==> config.mk <==
export PLATFORM = asap7
export DESIGN_NAME = ram_pix_writer
export DESIGN_NICKNAME = d
export VERILOG_FILES = /design/src/rtl/ram_pix_writer.sv
export SDC_FILE = /design/constraint.sdc
export NUM_CORES = 1
export LEC_CHECK = 0
export BUFFER_PORTS_ARGS = -buffer_cell BUFx2_ASAP7_75t_R
export CAP_MARGIN = 30
export CELL_PAD_IN_SITES_DETAIL_PLACEMENT = 1
export CELL_PAD_IN_SITES_GLOBAL_PLACEMENT = 2
export CORE_MARGIN = 1
export CORE_UTILIZATION = 40
export CORNER = TC
export CTS_BUF_LIST = BUFx8_ASAP7_75t_R
export CTS_CLUSTER_SIZE = 12
export DETAILED_ROUTE_END_ITERATION = 12
export PLACE_DENSITY = 0.84
export SLEW_MARGIN = 20
export SYNTH_ARGS = -nofsm -noshare
export SYNTH_HDL_FRONTEND = slang
export SYNTH_SLANG_ARGS = --single-unit
==> constraint.sdc <==
# times in ps, capacitances in fF
create_clock -name clk -period 403 [get_ports clk]
set_input_delay 60.45 -clock clk [delete_from_list [all_inputs] [get_ports clk]]
set_output_delay 60.45 -clock clk [all_outputs]
set_load 1 [all_outputs]
==> src/rtl/ram_pix_writer.sv <==
// ram_pix_writer: buffers a 16-bit pixel stream in a small FIFO and writes it
// into consecutive RAM blocks through RAMController's write command/handshake.
// Ports: clk, rst_ (async active-low); ctrl_start/ctrl_block/ctrl_block_count,
// busy, done (control); pix_valid/pix_ready/pix_data (pixel input);
// ram_cmd, ram_cmd_block, ram_write_ready/trigger/data (controller side).
module ram_pix_writer #(
    parameter int         BlockSize = 16,
    parameter int         FifoDepth = 8,
    parameter logic [1:0] CmdNone   = 2'd0,
    parameter logic [1:0] CmdWrite  = 2'd2
) (
    input  logic        clk,
    input  logic        rst_,
    input  logic        ctrl_start,
    input  logic [20:0] ctrl_block,
    input  logic [20:0] ctrl_block_count,
    output logic        busy,
    output logic        done,
    input  logic        pix_valid,
    output logic        pix_ready,
    input  logic [15:0] pix_data,
    output logic [1:0]  ram_cmd,
    output logic [20:0] ram_cmd_block,
    input  logic        ram_write_ready,
    output logic        ram_write_trigger,
    output logic [15:0] ram_write_data
);

    localparam int IW = (BlockSize > 1) ? $clog2(BlockSize) : 1;
    localparam int AW = $clog2(FifoDepth);

    localparam logic [2:0] S_IDLE   = 3'd0;
    localparam logic [2:0] S_CMD    = 3'd1;
    localparam logic [2:0] S_WAIT   = 3'd2;
    localparam logic [2:0] S_STREAM = 3'd3;
    localparam logic [2:0] S_DONE   = 3'd4;

    localparam logic [IW-1:0] LAST_IDX = IW'(BlockSize - 1);

    logic [2:0]    state;
    logic [20:0]   block;
    logic [20:0]   blocks_left;
    logic [36:0]   pix_left;
    logic [IW-1:0] word_idx;

    logic [15:0]   mem [FifoDepth];
    logic [AW:0]   wr_ptr;
    logic [AW:0]   rd_ptr;
    logic          fifo_empty;
    logic          fifo_full;
    logic          push;
    logic          pop;

    // Extra pointer bit distinguishes full from empty when addresses match.
    assign fifo_empty = (wr_ptr == rd_ptr);
    assign fifo_full  = (wr_ptr[AW] != rd_ptr[AW]) &&
                        (wr_ptr[AW-1:0] == rd_ptr[AW-1:0]);

    assign busy              = (state != S_IDLE);
    assign done              = (state == S_DONE);
    assign pix_ready         = busy && !fifo_full && (pix_left != '0);
    assign ram_cmd           = (state == S_CMD) ? CmdWrite : CmdNone;
    assign ram_cmd_block     = block;
    assign ram_write_trigger = (state == S_STREAM) && !fifo_empty;
    assign ram_write_data    = mem[rd_ptr[AW-1:0]];

    assign push = pix_valid && pix_ready;
    assign pop  = ram_write_trigger && ram_write_ready;

    // FIFO storage is cleared on reset so the head reads zero afterwards.
    always_ff @(posedge clk or negedge rst_) begin
        if (!rst_) begin
            wr_ptr <= '0;
            rd_ptr <= '0;
            for (int i = 0; i < FifoDepth; i++) begin
                mem[i] <= '0;
            end
        end else begin
            if (push) begin
                mem[wr_ptr[AW-1:0]] <= pix_data;
                wr_ptr              <= wr_ptr + (AW+1)'(1);
            end
            if (pop) begin
                rd_ptr <= rd_ptr + (AW+1)'(1);
            end
        end
    end

    always_ff @(posedge clk or negedge rst_) begin
        if (!rst_) begin
            pix_left <= '0;
        end else if (state == S_IDLE) begin
            if (ctrl_start) begin
                pix_left <= 37'(ctrl_block_count) * 37'(BlockSize);
            end
        end else if (push) begin
            pix_left <= pix_left - 37'd1;
        end
    end

    always_ff @(posedge clk or negedge rst_) begin
        if (!rst_) begin
            state       <= S_IDLE;
            block       <= '0;
            blocks_left <= '0;
            word_idx    <= '0;
        end else begin
            unique case (state)
                S_IDLE: begin
                    if (ctrl_start) begin
                        block       <= ctrl_block;
                        blocks_left <= ctrl_block_count;
                        state       <= (ctrl_block_count != '0) ? S_CMD : S_DONE;
                    end
                end
                S_CMD: begin
                    state <= S_WAIT;
                end
                S_WAIT: begin
                    word_idx <= '0;
                    state    <= S_STREAM;
                end
                S_STREAM: begin
                    if (pop) begin
                        word_idx <= word_idx + IW'(1);
                        if (word_idx == LAST_IDX) begin
                            blocks_left <= blocks_left - 21'd1;
                            block       <= block + 21'd1;
                            state       <= (blocks_left == 21'd1) ? S_DONE : S_CMD;
                        end
                    end
                end
                S_DONE: begin
                    state <= S_IDLE;
                end
                default: begin
                    state <= S_IDLE;
                end
            endcase
        end
    end

endmodule

Word-level counts from Yosys, hierarchy flattened
Index checks and enable logic that the tools add are counted.
Widths: inputs -> output; s select.

storage, ports and cells
  flip-flop bits (word level) = 222
  output and inout port bits = 43
  word-level logic and storage cells = 84

operators by class
  add/subtract/negate cells = 6
  magnitude comparators = 3
  equal/unequal tests = 12
  muxes and demuxes = 26
  bitwise operators = 2
  reductions and logical operators = 20

operator list
  cell                   count
  $bwmux 128             1
  $mux 21                6
  $mux 37                3
  $pmux 21 s2            2
  $bmux 16 s3            1
  $demux 16 s3           1
  $mux 16                3
  $reduce_bool 37->1     1
  $sub 37x1->37 const B  1
  $add 21x1->21 const B  1
  $eq 21x1->1 const B    1
  $reduce_bool 21->1     1
  $sub 21x1->21 const B  1
  $mux 3                 5
  $add 4x1->4 const B    3
  $pmux 3 s4             1
  $ge 4x4->1 const B     2
  $not 3->4              2
  $pmux 4 s2             1
  $logic_and 1x1->1      7
  $eq 3x2->1 const B     2
  $reduce_bool 2->1      3
  $eq 4x4->1             1
  $eq 4x4->1 const B     1
  15 further kinds       18

Depth between registers and ports, before layout
Gate-level depths: netlist of the first run.

  word-level depth = 8
  mapped depth = 10
  mapped depth without buffers = 7

Least setup slack after synthesis of the first run
OpenSTA, ideal clock, no wires.

  kind = register -> register
  from = register block[3], in the netlist ram_cmd_block[3]
  to = register block[19], in the netlist ram_cmd_block[19]
  data arrival time = 313.9 ps
  required time = 377.8 ps
  path slack = 63.9 ps
  stages on the path, launching flop included = 8
  path buffers = 1
  period minus slack after synthesis = 339.1 ps
  cells stage by stage = DFFASRHQNx1 > OR5x1 > OR3x1 > BUFx6f > OR5x1 > OR4x1 > OA21x2 > OAI21x1

between the ends
  cells in the longest elaborated chain, start to end = 4

RTL lines
  what                      RTL line  RTL
  start: declaration        41        logic [20:0] block;
  start signal: assignment  111       block <= ctrl_block;
  start signal: assignment  128       block <= block + 21'd1;
  $add 21x1->21             128
  $mux 21                   126       if (word_idx == LAST_IDX) begin
  $mux 21                   124       if (pop) begin
  $pmux 21 s2               108       unique case (state)

No other way between the ends. The select of a mux whose other input is x is not followed.
A chain may end at the register's enable or synchronous reset.

Final worst setup path of the first run
  from = register rd_ptr[1]
  to = output pix_ready

between the ends
  cells in the longest elaborated chain, start to end = 5

RTL lines
  what                            RTL line  RTL
  start: declaration              48        logic [AW:0] rd_ptr;
  start signal: assignment        84        rd_ptr <= rd_ptr + (AW+1)'(1);
  $eq 3x3->1                      57        (wr_ptr[AW-1:0] == rd_ptr[AW-1:0]);
  $logic_and 1x1->1               56        assign fifo_full = (wr_ptr[AW] != rd_ptr[AW]) &&
  $logic_not 1->1                 61        assign pix_ready = busy && !fifo_full && (pix_left != '0);
  $logic_and 1x1->1 (2 in a row)  61
  end: declaration                20        output logic pix_ready,

No other way between the ends.

==> results of run 1 <==
==> per-layer routing <==
| layer | vias up | GRT usage |
|---|---|---|
| M7 | - | 0 |
| M2 | 8403 | 0.233 |
| M6 | 0 | 0 |
| M1 | 5213 | - |
| M4 | 91 | 0.0206 |
| M3 | 794 | 0.215 |
| M5 | 0 | 0.0184 |
==> worst max-delay path by stage <==
stage                                            start                            end  depth (start not counted)
after floorplan           ram_cmd_block[3]$_DFFE_PN0P_  ram_cmd_block[19]$_DFFE_PN0P_                          7
after global placement            state[1]$_DFFE_PN0P_   ram_cmd_block[0]$_DFFE_PN0P_                          7
after detailed placement       pix_left[0]$_DFFE_PN0P_       pix_left[31]$_DFFE_PN0P_                          7
after CTS                        rd_ptr[1]$_DFFE_PN0P_             ram_write_data[10]                          8
after global routing             rd_ptr[1]$_DFFE_PN0P_             ram_write_data[13]                          6
final                            rd_ptr[1]$_DFFE_PN0P_                      pix_ready                          7
==> power groups by stage <==
stage	combinational (mW)	clock [mW]	sequential [mW]
finish	1.97	0.554	1.39
global route	2.07	0.585	1.41
CTS	1.90	0.559	1.39
detailed placement	1.80	0	1.42
global placement	1.78	0	1.41
floorplan	1.54	0	1.37
==> what timing repair did <==
action	in CTS	in global routing
pin swaps	2	9
gates resized for setup	28	31
endpoints found under the setup margin	18	69
cloned	4	5
hold endpoints to repair	47	3
setup buffers	17	18
hold buffers	8	2
==> flip-flops by register name, indices dropped and copies added, names as in the netlist <==
register / flops
mem: 128
word_idx: 4
state: 3
wr_ptr: 4
ram_cmd_block: 21
pix_left: 37
rd_ptr: 4
blocks_left: 21
==> area by class of cell <==
class                      instances  area [sq um]
sequential                       222          84.2
fill                            3079           248
tap                              160          4.67
timing repair buffer             205          18.9
inverter                         120          5.35
tie                              223          9.75
clock buffer                      36          6.30
clock inverter                    16         0.787
multi-input combinational        907          92.6
==> stage by stage <==
stage,hold WS [ps],power (mW),setup slack [ps]
5_1_grt,0.114,4.07,-13.7
4_1_cts,0.483,3.85,-2.96
3_5_place_dp,57.1,3.21,24.0
6_report,6.50,3.92,-0.952
3_3_place_gp,57.3,3.19,27.6
2_1_floorplan,39.3,2.91,63.9
==> logic make-up after synthesis <==
kind of cell,share of synthesized area
compound gates,0.262
simple gates,0.211
flops,0.442
buf+inv,0.0736
xor+xnor,0.0118
other cells,0.000459
==> critical path, cell delays in order, from the launching register on <==
cell and delay (ps):
DFFASRHQNx1 71, BUFx3 30, BUFx6f 20, XOR2x2 29, OR4x1 40, BUFx3 25
AND3x1 21, BUFx3 21
==> Yosys cell counts (25+ instances only) <==
master / count / area [sq um]
AO32x1: 29 / 3.38
NAND2x1: 133 / 11.6
AND4x1: 25 / 2.55
INVx1: 119 / 5.21
DFFASRHQNx1: 222 / 84.2
AO21x1: 153 / 13.4
AOI21x1: 28 / 3.27
NOR2x1: 90 / 7.87
BUFx2: 56 / 4.08
OA211x2: 59 / 6.88
AND3x1: 38 / 3.32
AND2x2: 27 / 2.36
OAI21x1: 36 / 4.20
OA21x2: 117 / 11.9
OR3x1: 34 / 2.97
==> results.py, run 1 <==
metrics = {
    "synth": {
        "avgSynthCellArea_sq_um": 0.141,
        "synth-seq-area-share": 0.442,
        "async_flop_share": 1.00,
        "ys_warn_count": 1,
        "netlist_instances": 1350,
        "synth_cell_type_count": 42,
        "synthFlopType": "DFFASRHQNx1",
        "syn_area_sq_um": 191,
        "ys_ff_latch": 222,
    },
    "route": {
        "wl_m3_um": 2520,
        "wl_per_cell_um": 2.61,
        "highest_layer": "M5",
        "firstDrtPassIters": 4,
        "wl_um": 4920,
        "avgViaCountPerCell": 7.68,
        "antenna_left": 0,
        "wl_m2_um": 1860,
        "drtIter0Drc": 444,
        "num_vias": 14501,
        "drcViolationCount": 0,
        "m4_length_um": 421,
    },
    "sta": {
        "setup_violations": 1,
        "fmax_mhz": 2480,
        "rsz0062_at_grt": "true",
        "drv_slew": 0,
        "tns_ps": -0.952,
        "slew_headroom": 0.210,
        "skew_ps": 7.06,
        "worstMarginPinSlew_ps": 253,
        "period_minus_slack_ps": 404,
        "finalHoldViolations": 0,
        "timing.final.ws_setup_ps": -0.952,
        "finalCritPeriodShare": 1.00,
    },
    "power_and_ir_drop": {
        "combPwrFrac": 0.503,
        "p_per_area_nw_per_um2": 17600,
        "clkPwrFrac": 0.141,
        "p_sw_frac": 0.378,
        "p_int_mw": 2.44,
        "p_seq_frac": 0.355,
        "peakVddDrop_mv": 6.96,
        "p_leak_nw": 157,
        "switching_power_mw": 1.48,
    },
    "worst_hold_path": {
        "hold_end": "blocks_left[19]$_DFFE_PN0P_",
        "hold_path_depth": 3,
        "hold_start": "ctrl_block_count[19]",
        "hold_class": "in -> reg",
    },
    "die": {
        "io_pins": 106,
        "fp.dieH_um": 23.8,
        "start_util": 0.405,
        "num_rows": 80,
        "coreArea_sq_um": 470,
        "die_area_sq_um": 568,
        "die_x_um": 23.8,
    },
    "critical_path": {
        "reg2reg_from": "rd_ptr[1]$_DFFE_PN0P_",
        "reg2reg_depth": 11,
        "rrSetupSlack_ps": 5,
        "worstPathRequired_ps": 343,
        "worstPathArrival_ps": 344,
        "worst_r2r_endpoint": "mem[44]$_DFFE_PN0P_",
        "path_max_fanout": 3,
        "crit_type": "reg -> out",
        "cp-start-kind": "register",
        "critPathCaptureType": "output pin",
    },
    "clock_tree": {
        "clockBufferDepth": 3,
        "cts-htree-levels": 1,
        "insertion_delay_ps": 86,
        "path_clk_slew_ps": 16,
        "cts_buffers": 28,
        "root_buffer": "BUFx8",
        "clkSinkCount": 222,
        "cts_tree": "done",
    },
    "layout": {
        "nets": 1770,
        "layoutNonFillerInstCount": 1889,
        "fin_area_sq_um": 222,
        "layout-drive-gt1-share": 0.296,
        "layout_common_cells": "222 x DFFASRHQNx1, 222 x TIEHIx1, 151 x AO21x1",
        "area_growth_pct": 16.8,
        "antenna_cells": 0,
        "fin_util": 0.473,
    },
    "placement": {
        "hpwl_um": 3030,
        "place_inst": 1783,
        "globalplace.congestion": 0.536,
        "placed_area_sq_um": 209,
        "portBuffers": 104,
    },
    "status": {
        "status": "complete, but fails checks",
        "violations": "negative setup slack",
    },
    "flow_run": {
        "maxCapViolations": 0,
    },
    "global_route": {
        "grt-ovfl-total": 0,
        "grt_start_max_net_pins": 87,
        "grt_usage": 0.100,
        "grt_pass1_wl_um": 7360,
        "first_global_vias": 13584,
    },
}
Power figures use the tool's default switching activity.
==> run 2: changes to the inputs <==
--- a/config.mk
+++ b/config.mk
@@ -12,3 +12,3 @@
 export CORE_MARGIN = 1
-export CORE_UTILIZATION = 40
+export CORE_UTILIZATION = 43
 export CORNER = TC
@@ -17,3 +17,3 @@
 export DETAILED_ROUTE_END_ITERATION = 12
-export PLACE_DENSITY = 0.84
+export PLACE_DENSITY = 0.89
 export SLEW_MARGIN = 20
==> constraint.sdc (replaced) <==
# times in ps, capacitances in fF
create_clock -name clk -period 403 [get_ports clk]
set_input_delay 40.3 -clock clk [delete_from_list [all_inputs] [get_ports clk]]
set_output_delay 40.3 -clock clk [all_outputs]
set_load 1 [all_outputs]
==> run 2 against run 1 <==
  * Sequential share of layout area is 0.41 points lower
  * Cell count up 2.0%
  * Hold slack lost 2.0 ps
  * Clock-buffer cell count up 5
  * Clock skew shrank 0.82 ps
  * Largest power group unchanged
  * The run now ends clean
  * Maximum frequency grew 2.6%
  * Critical endpoint unchanged
  * Clock power is 6.7% higher
  * Core utilization rose by 4.2 points
  * Wire length is 2.1% lower
==> results.py, run 2 (synthesized netlist as in run 1, its figures left out) <==
metrics = {
    "status": {
        "status": "finished, final reports clean",
    },
    "layout": {
        "multiInputGateArea_sq_um": 92.6,
        "largest_reg_flops": 128,
        "layout-drive-gt1-share": 0.314,
        "reg.largest.list": "mem (128), pix_left (37)",
        "regArea_sq_um": 84.2,
        "fin_area_sq_um": 225,
        "layout_common_cells": "222 x DFFASRHQNx1, 222 x TIEHIx1, 178 x BUFx2",
        "area_growth_pct": 18.0,
        "largest-register": "mem",
        "fin_util": 0.515,
        "antenna_cells": 0,
        "n_fill_cell": 2990,
        "nets": 1815,
    },
    "critical_path": {
        "path_max_fanout": 10,
        "reg2reg_from": "rd_ptr[1]$_DFFE_PN0P_",
        "worstPathRequired_ps": 363,
        "critPathCaptureType": "output pin",
        "worst_r2r_endpoint": "blocks_left[12]$_DFFE_PN0P_",
        "reg2reg_depth": 8,
        "worstPathArrival_ps": 353,
        "crit_type": "reg -> out",
        "rrSetupSlack_ps": 10,
        "cp-start-kind": "register",
    },
    "sta": {
        "slew_headroom": 0.394,
        "worstMarginPinSlew_ps": 194,
        "rsz0062_at_grt": "true",
        "period_minus_slack_ps": 394,
        "timing.final.ws_setup_ps": 9.44,
        "finalHoldViolations": 0,
        "fmax_mhz": 2540,
        "skew_ps": 6.24,
        "setup_violations": 0,
        "finalCritPeriodShare": 0.977,
        "drv_slew": 0,
    },
    "route": {
        "drtIter0Drc": 368,
        "num_vias": 14629,
        "antenna_left": 0,
        "wl_per_cell_um": 2.50,
        "wl_um": 4820,
        "wl_m2_um": 1750,
        "drcViolationCount": 0,
        "avgViaCountPerCell": 7.59,
        "firstDrtPassIters": 4,
        "m4_length_um": 442,
        "wl_m3_um": 2490,
    },
    "clock_tree": {
        "cts_buffers": 29,
        "insertion_delay_ps": 86,
        "cts_tree": "done",
        "path_clk_slew_ps": 15,
        "clockBufferDepth": 3,
        "cts-htree-levels": 1,
        "clkSinkCount": 222,
        "root_buffer": "BUFx8",
    },
    "power_and_ir_drop": {
        "p_leak_nw": 158,
        "p_total_mw": 3.89,
        "peakVddDrop_mv": 6.37,
        "p_per_area_nw_per_um2": 17300,
    },
    "placement": {
        "placed_area_sq_um": 208,
        "portBuffers": 104,
        "globalplace.congestion": 0.547,
        "hpwl_um": 3040,
        "dp_slack_ps": 13.5,
    },
    "die": {
        "fp.dieH_um": 23.1,
        "io_pins": 106,
        "start_util": 0.436,
        "num_rows": 77,
        "die_x_um": 23.1,
        "die_area_sq_um": 531,
        "coreArea_sq_um": 437,
    },
    "global_route": {
        "first_global_vias": 13729,
        "grt_pass1_wl_um": 7480,
        "grt_start_max_net_pins": 73,
        "grt-ovfl-total": 0,
        "grt_usage": 0.108,
    },
    "flow_run": {
        "maxCapViolations": 0,
    },
    "worst_hold_path": {
        "hold_class": "in -> async",
    },
}
==> run 2: cell count changes in the layout (fill, tap and decap cells not counted), sizes merged <==
cell | previous run | this run
INV | 136 | 131
BUF | 241 | 290
==> run 2: worst max-delay path, stage by stage, from the launching register on <==
cell and delay (ps):
DFFASRHQNx1 64, AND5x1 55, AND4x2 49, NAND3x2 20
BUFx4f 30, AND3x1 24, BUFx2 23
==> run 2: area by class of cell <==
type | count | share of cell area
clock buffer | 41 | 0.0319
tap | 154 | 0.0200
inverter | 120 | 0.0236
clock inverter | 11 | 0.00246
multi-input combinational | 907 | 0.412
sequential | 222 | 0.374
tie | 223 | 0.0434
timing repair buffer | 249 | 0.0928
==> run 2: worst max path at each step <==
stage	from	end	slack (ps)	depth (start not counted)
CTS	rd_ptr[1]$_DFFE_PN0P_	ram_write_data[0]	-3	7
global placement	state[1]$_DFFE_PN0P_	ram_cmd_block[20]$_DFFE_PN0P_	21	7
finish	pix_left[31]$_DFFE_PN0P_	pix_ready	9	6
global route	state[2]$_DFFE_PN0P_	blocks_left[4]$_DFFE_PN0P_	-3	7
detailed placement	state[1]$_DFFE_PN0P_	ram_cmd_block[9]$_DFFE_PN0P_	13	7
floorplan	ram_cmd_block[3]$_DFFE_PN0P_	ram_cmd_block[19]$_DFFE_PN0P_	64	7
==> run 2: what timing repair did <==
action	CTS	global route
cloned	5	0
endpoints found under the hold margin	213	11
gates resized for setup	20	20
endpoints found under the setup margin	18	34
pin swaps	1	5
setup buffers	9	14
hold buffers	71	4
==> run 2: power breakdown <==
group	internal (mW)	switching, mW	total, mW
clock	0.347	0.244	0.591
sequential	1.10	0.299	1.40
combinational	0.988	0.919	1.91
==> run 2: routing by layer <==
metal  part of all wire  vias to the layer above  global-route usage
M1                    -                     5302                   -
M2                 0.36                     8379               0.250
M3                 0.52                      833               0.234
M4                0.092                      115              0.0201
M5                0.028                        0              0.0203
M6                    0                        0                   0
M7                    0                        -                   0
==> run 2: through the flow <==
| step | std cells | setup TNS [ps] | hold WS (ps) |
|---|---|---|---|
| 6_report | 1927 | 0 | 4.50 |
| 5_1_grt | 1927 | -16.3 | 0.329 |
| 4_1_cts | 1910 | -4.63 | 0.499 |
| 2_1_floorplan | 1571 | 0 | 19.1 |
| 3_5_place_dp | 1773 | 0 | 43.7 |
| 3_3_place_gp | 1773 | 0 | 44.2 |
==> run 3: changes to the inputs <==
BUFFER_PORTS_ARGS = default   (was -buffer_cell BUFx2_ASAP7_75t_R)
CORE_UTILIZATION = 45   (was 43)
DONT_BUFFER_PORTS = 1   (was default)
==> run 3 against run 2 <==
  * Core utilization increased by 1.9 points
  * Sequential share of layout area increased by 0.48 points
  * Sequential cell count unchanged
  * Sequential power about the same
  * First-iteration DRC count decreased by 6.5%
  * Critical endpoint is now ram_write_data[8]
  * Largest power group unchanged
  * Highest routed layer unchanged
==> results.py, run 3 (synthesized netlist as in run 1, its figures left out) <==
metrics = {
    "sta": {
        "rsz0062_at_grt": "false",
        "drv_slew": 0,
        "fmax_mhz": 2560,
        "worstMarginPinSlew_ps": 160,
        "timing.final.ws_setup_ps": 11.9,
        "slew_headroom": 0.499,
        "finalCritPeriodShare": 0.970,
        "skew_ps": 6.88,
        "finalHoldViolations": 0,
        "tns_ps": 0,
        "holdWs_ps": 4.50,
        "setup_violations": 0,
        "period_minus_slack_ps": 391,
    },
    "route": {
        "drtIter0Drc": 344,
        "firstDrtPassIters": 6,
        "avgViaCountPerCell": 7.75,
        "num_vias": 14682,
        "wl_um": 4920,
        "antenna_left": 0,
        "wl_per_cell_um": 2.60,
        "drcViolationCount": 0,
    },
    "status": {
        "status": "finished, final reports clean",
    },
    "global_route": {
        "grt_usage": 0.113,
        "grt-ovfl-total": 0,
        "top_usage_layer": "M2",
        "use_m2": 0.252,
        "grt_start_max_net_pins": 223,
        "grt_pass1_wl_um": 7440,
        "first_global_vias": 13398,
        "use_m3": 0.249,
        "m4_usage": 0.0273,
    },
    "die": {
        "io_pins": 106,
        "start_util": 0.459,
        "fp.dieH_um": 22.6,
        "num_rows": 75,
        "coreArea_sq_um": 416,
        "die_x_um": 22.6,
        "die_area_sq_um": 510,
    },
    "clock_tree": {
        "clkSinkCount": 222,
        "cts_buffers": 29,
        "clockBufferDepth": 3,
        "path_clk_slew_ps": 15,
        "cts_tree": "done",
        "root_buffer": "BUFx8",
        "insertion_delay_ps": 87,
        "cts-htree-levels": 1,
    },
    "critical_path": {
        "crit_chain": "BUFx6f > OA211x2 > OR3x1 > OA21x2",
        "critPathCapture": "ram_write_data[8]",
        "cp_top_family": "compound AO/OA/AOI/OAI gates",
        "worstPathArrival_ps": 351,
        "cp_slowest_cell": "DFFASRHQNx1",
        "cp-startpoint": "rd_ptr[0]$_DFFE_PN0P_",
        "reg2reg_from": "pix_left[1]$_DFFE_PN0P_",
        "worst-path-buf-inv": 1,
        "critPathCaptureType": "output pin",
        "rrSetupSlack_ps": 12,
        "worstPathRequired_ps": 363,
        "crit_type": "reg -> out",
        "cp-start-kind": "register",
        "reg2reg_depth": 7,
        "slowest_delay_ps": 72,
        "crit_cells": 4,
        "path_max_fanout": 74,
        "worst_r2r_endpoint": "mem[17]$_DFFE_PN0P_",
    },
    "power_and_ir_drop": {
        "peakVddDrop_mv": 4.87,
        "p_total_mw": 3.83,
        "p_per_area_nw_per_um2": 17300,
        "p_leak_nw": 156,
    },
    "layout": {
        "layout_common_cells": "222 x DFFASRHQNx1, 222 x TIEHIx1, 161 x BUFx2",
        "largest_reg_flops": 128,
        "layout-drive-gt1-share": 0.298,
        "nets": 1786,
        "reg.largest.list": "mem (128), pix_left (37)",
        "antenna_cells": 0,
        "fin_area_sq_um": 222,
        "largest-register": "mem",
        "area_growth_pct": 16.5,
    },
    "worst_hold_path": {
        "hold_class": "in -> reg",
    },
    "placement": {
        "hpwl_um": 3060,
        "globalplace.congestion": 0.568,
        "portBuffers": 0,
        "placed_area_sq_um": 201,
        "dp_slack_ps": 9.43,
    },
    "flow_run": {
        "maxCapViolations": 0,
    },
}
## run 3: changes by cell type in the layout (fill, tap and decap cells not counted), sizes merged
cell	before	now
INV	131	135
BUF	290	258
## run 3: area by class of cell
cell class                 count  area [sq um]
timing repair buffer         220          18.8
tap                          150          4.37
tie                          223          9.75
clock inverter                15         0.744
inverter                     120          5.28
fill                        2876           193
sequential                   222          84.2
multi-input combinational    907          92.3
clock buffer                  38          6.65
## run 3: stage by stage
step / utilization / instances
2_1_floorplan: - / 1571
3_3_place_gp: 0.483 / 1669
3_5_place_dp: 0.483 / 1669
4_1_cts: 0.530 / 1882
5_1_grt: 0.534 / 1895
6_report: 0.534 / 1895
## run 3: power breakdown
| group | leakage, nW | total (mW) | internal, mW | switching, mW |
|---|---|---|---|---|
| Combinational | 106 | 1.86 | 0.950 | 0.909 |
| Clock | 9.61 | 0.571 | 0.325 | 0.247 |
| Sequential | 40.2 | 1.40 | 1.10 | 0.307 |
| Total | 156 | 3.83 | 2.37 | 1.46 |
## run 3: worst min path at each step
| stage | from | to | slack (ps) | cells after the start |
|---|---|---|---|---|
| finish | pix_valid | pix_left[31]$_DFFE_PN0P_ | 5 | 3 |
| global route | pix_valid | pix_left[31]$_DFFE_PN0P_ | 0.5 | 3 |
| CTS | ctrl_block_count[2] | pix_left[6]$_DFFE_PN0P_ | 0.5 | 4 |
| detailed placement | rst_ | ram_cmd_block[2]$_DFFE_PN0P_ | 26 | 0 |
| global placement | rst_ | ram_cmd_block[2]$_DFFE_PN0P_ | 26 | 0 |
| floorplan | rst_ | blocks_left[0]$_DFFE_PN0P_ | 19 | 0 |
## run 3: worst min-delay path: cells and delay by family
kind            cells  cell delay (ps)
compound gates      2               31
simple gates        1               32
## run 3: repair_timing
item | CTS | global route
cloned | 1 | 2
setup buffers | 1 | 5
pin swaps | 0 | 2
endpoints found under the setup margin | 16 | 32
hold buffers | 158 | 4
endpoints found under the hold margin | 414 | 64
## run 3: per-layer routing
metal  wire length, um  share of wire
M2                1730           0.35
M3                2600           0.53
M4                 471          0.096
M5                 120          0.024
M6                   0              0
M7                   0              0
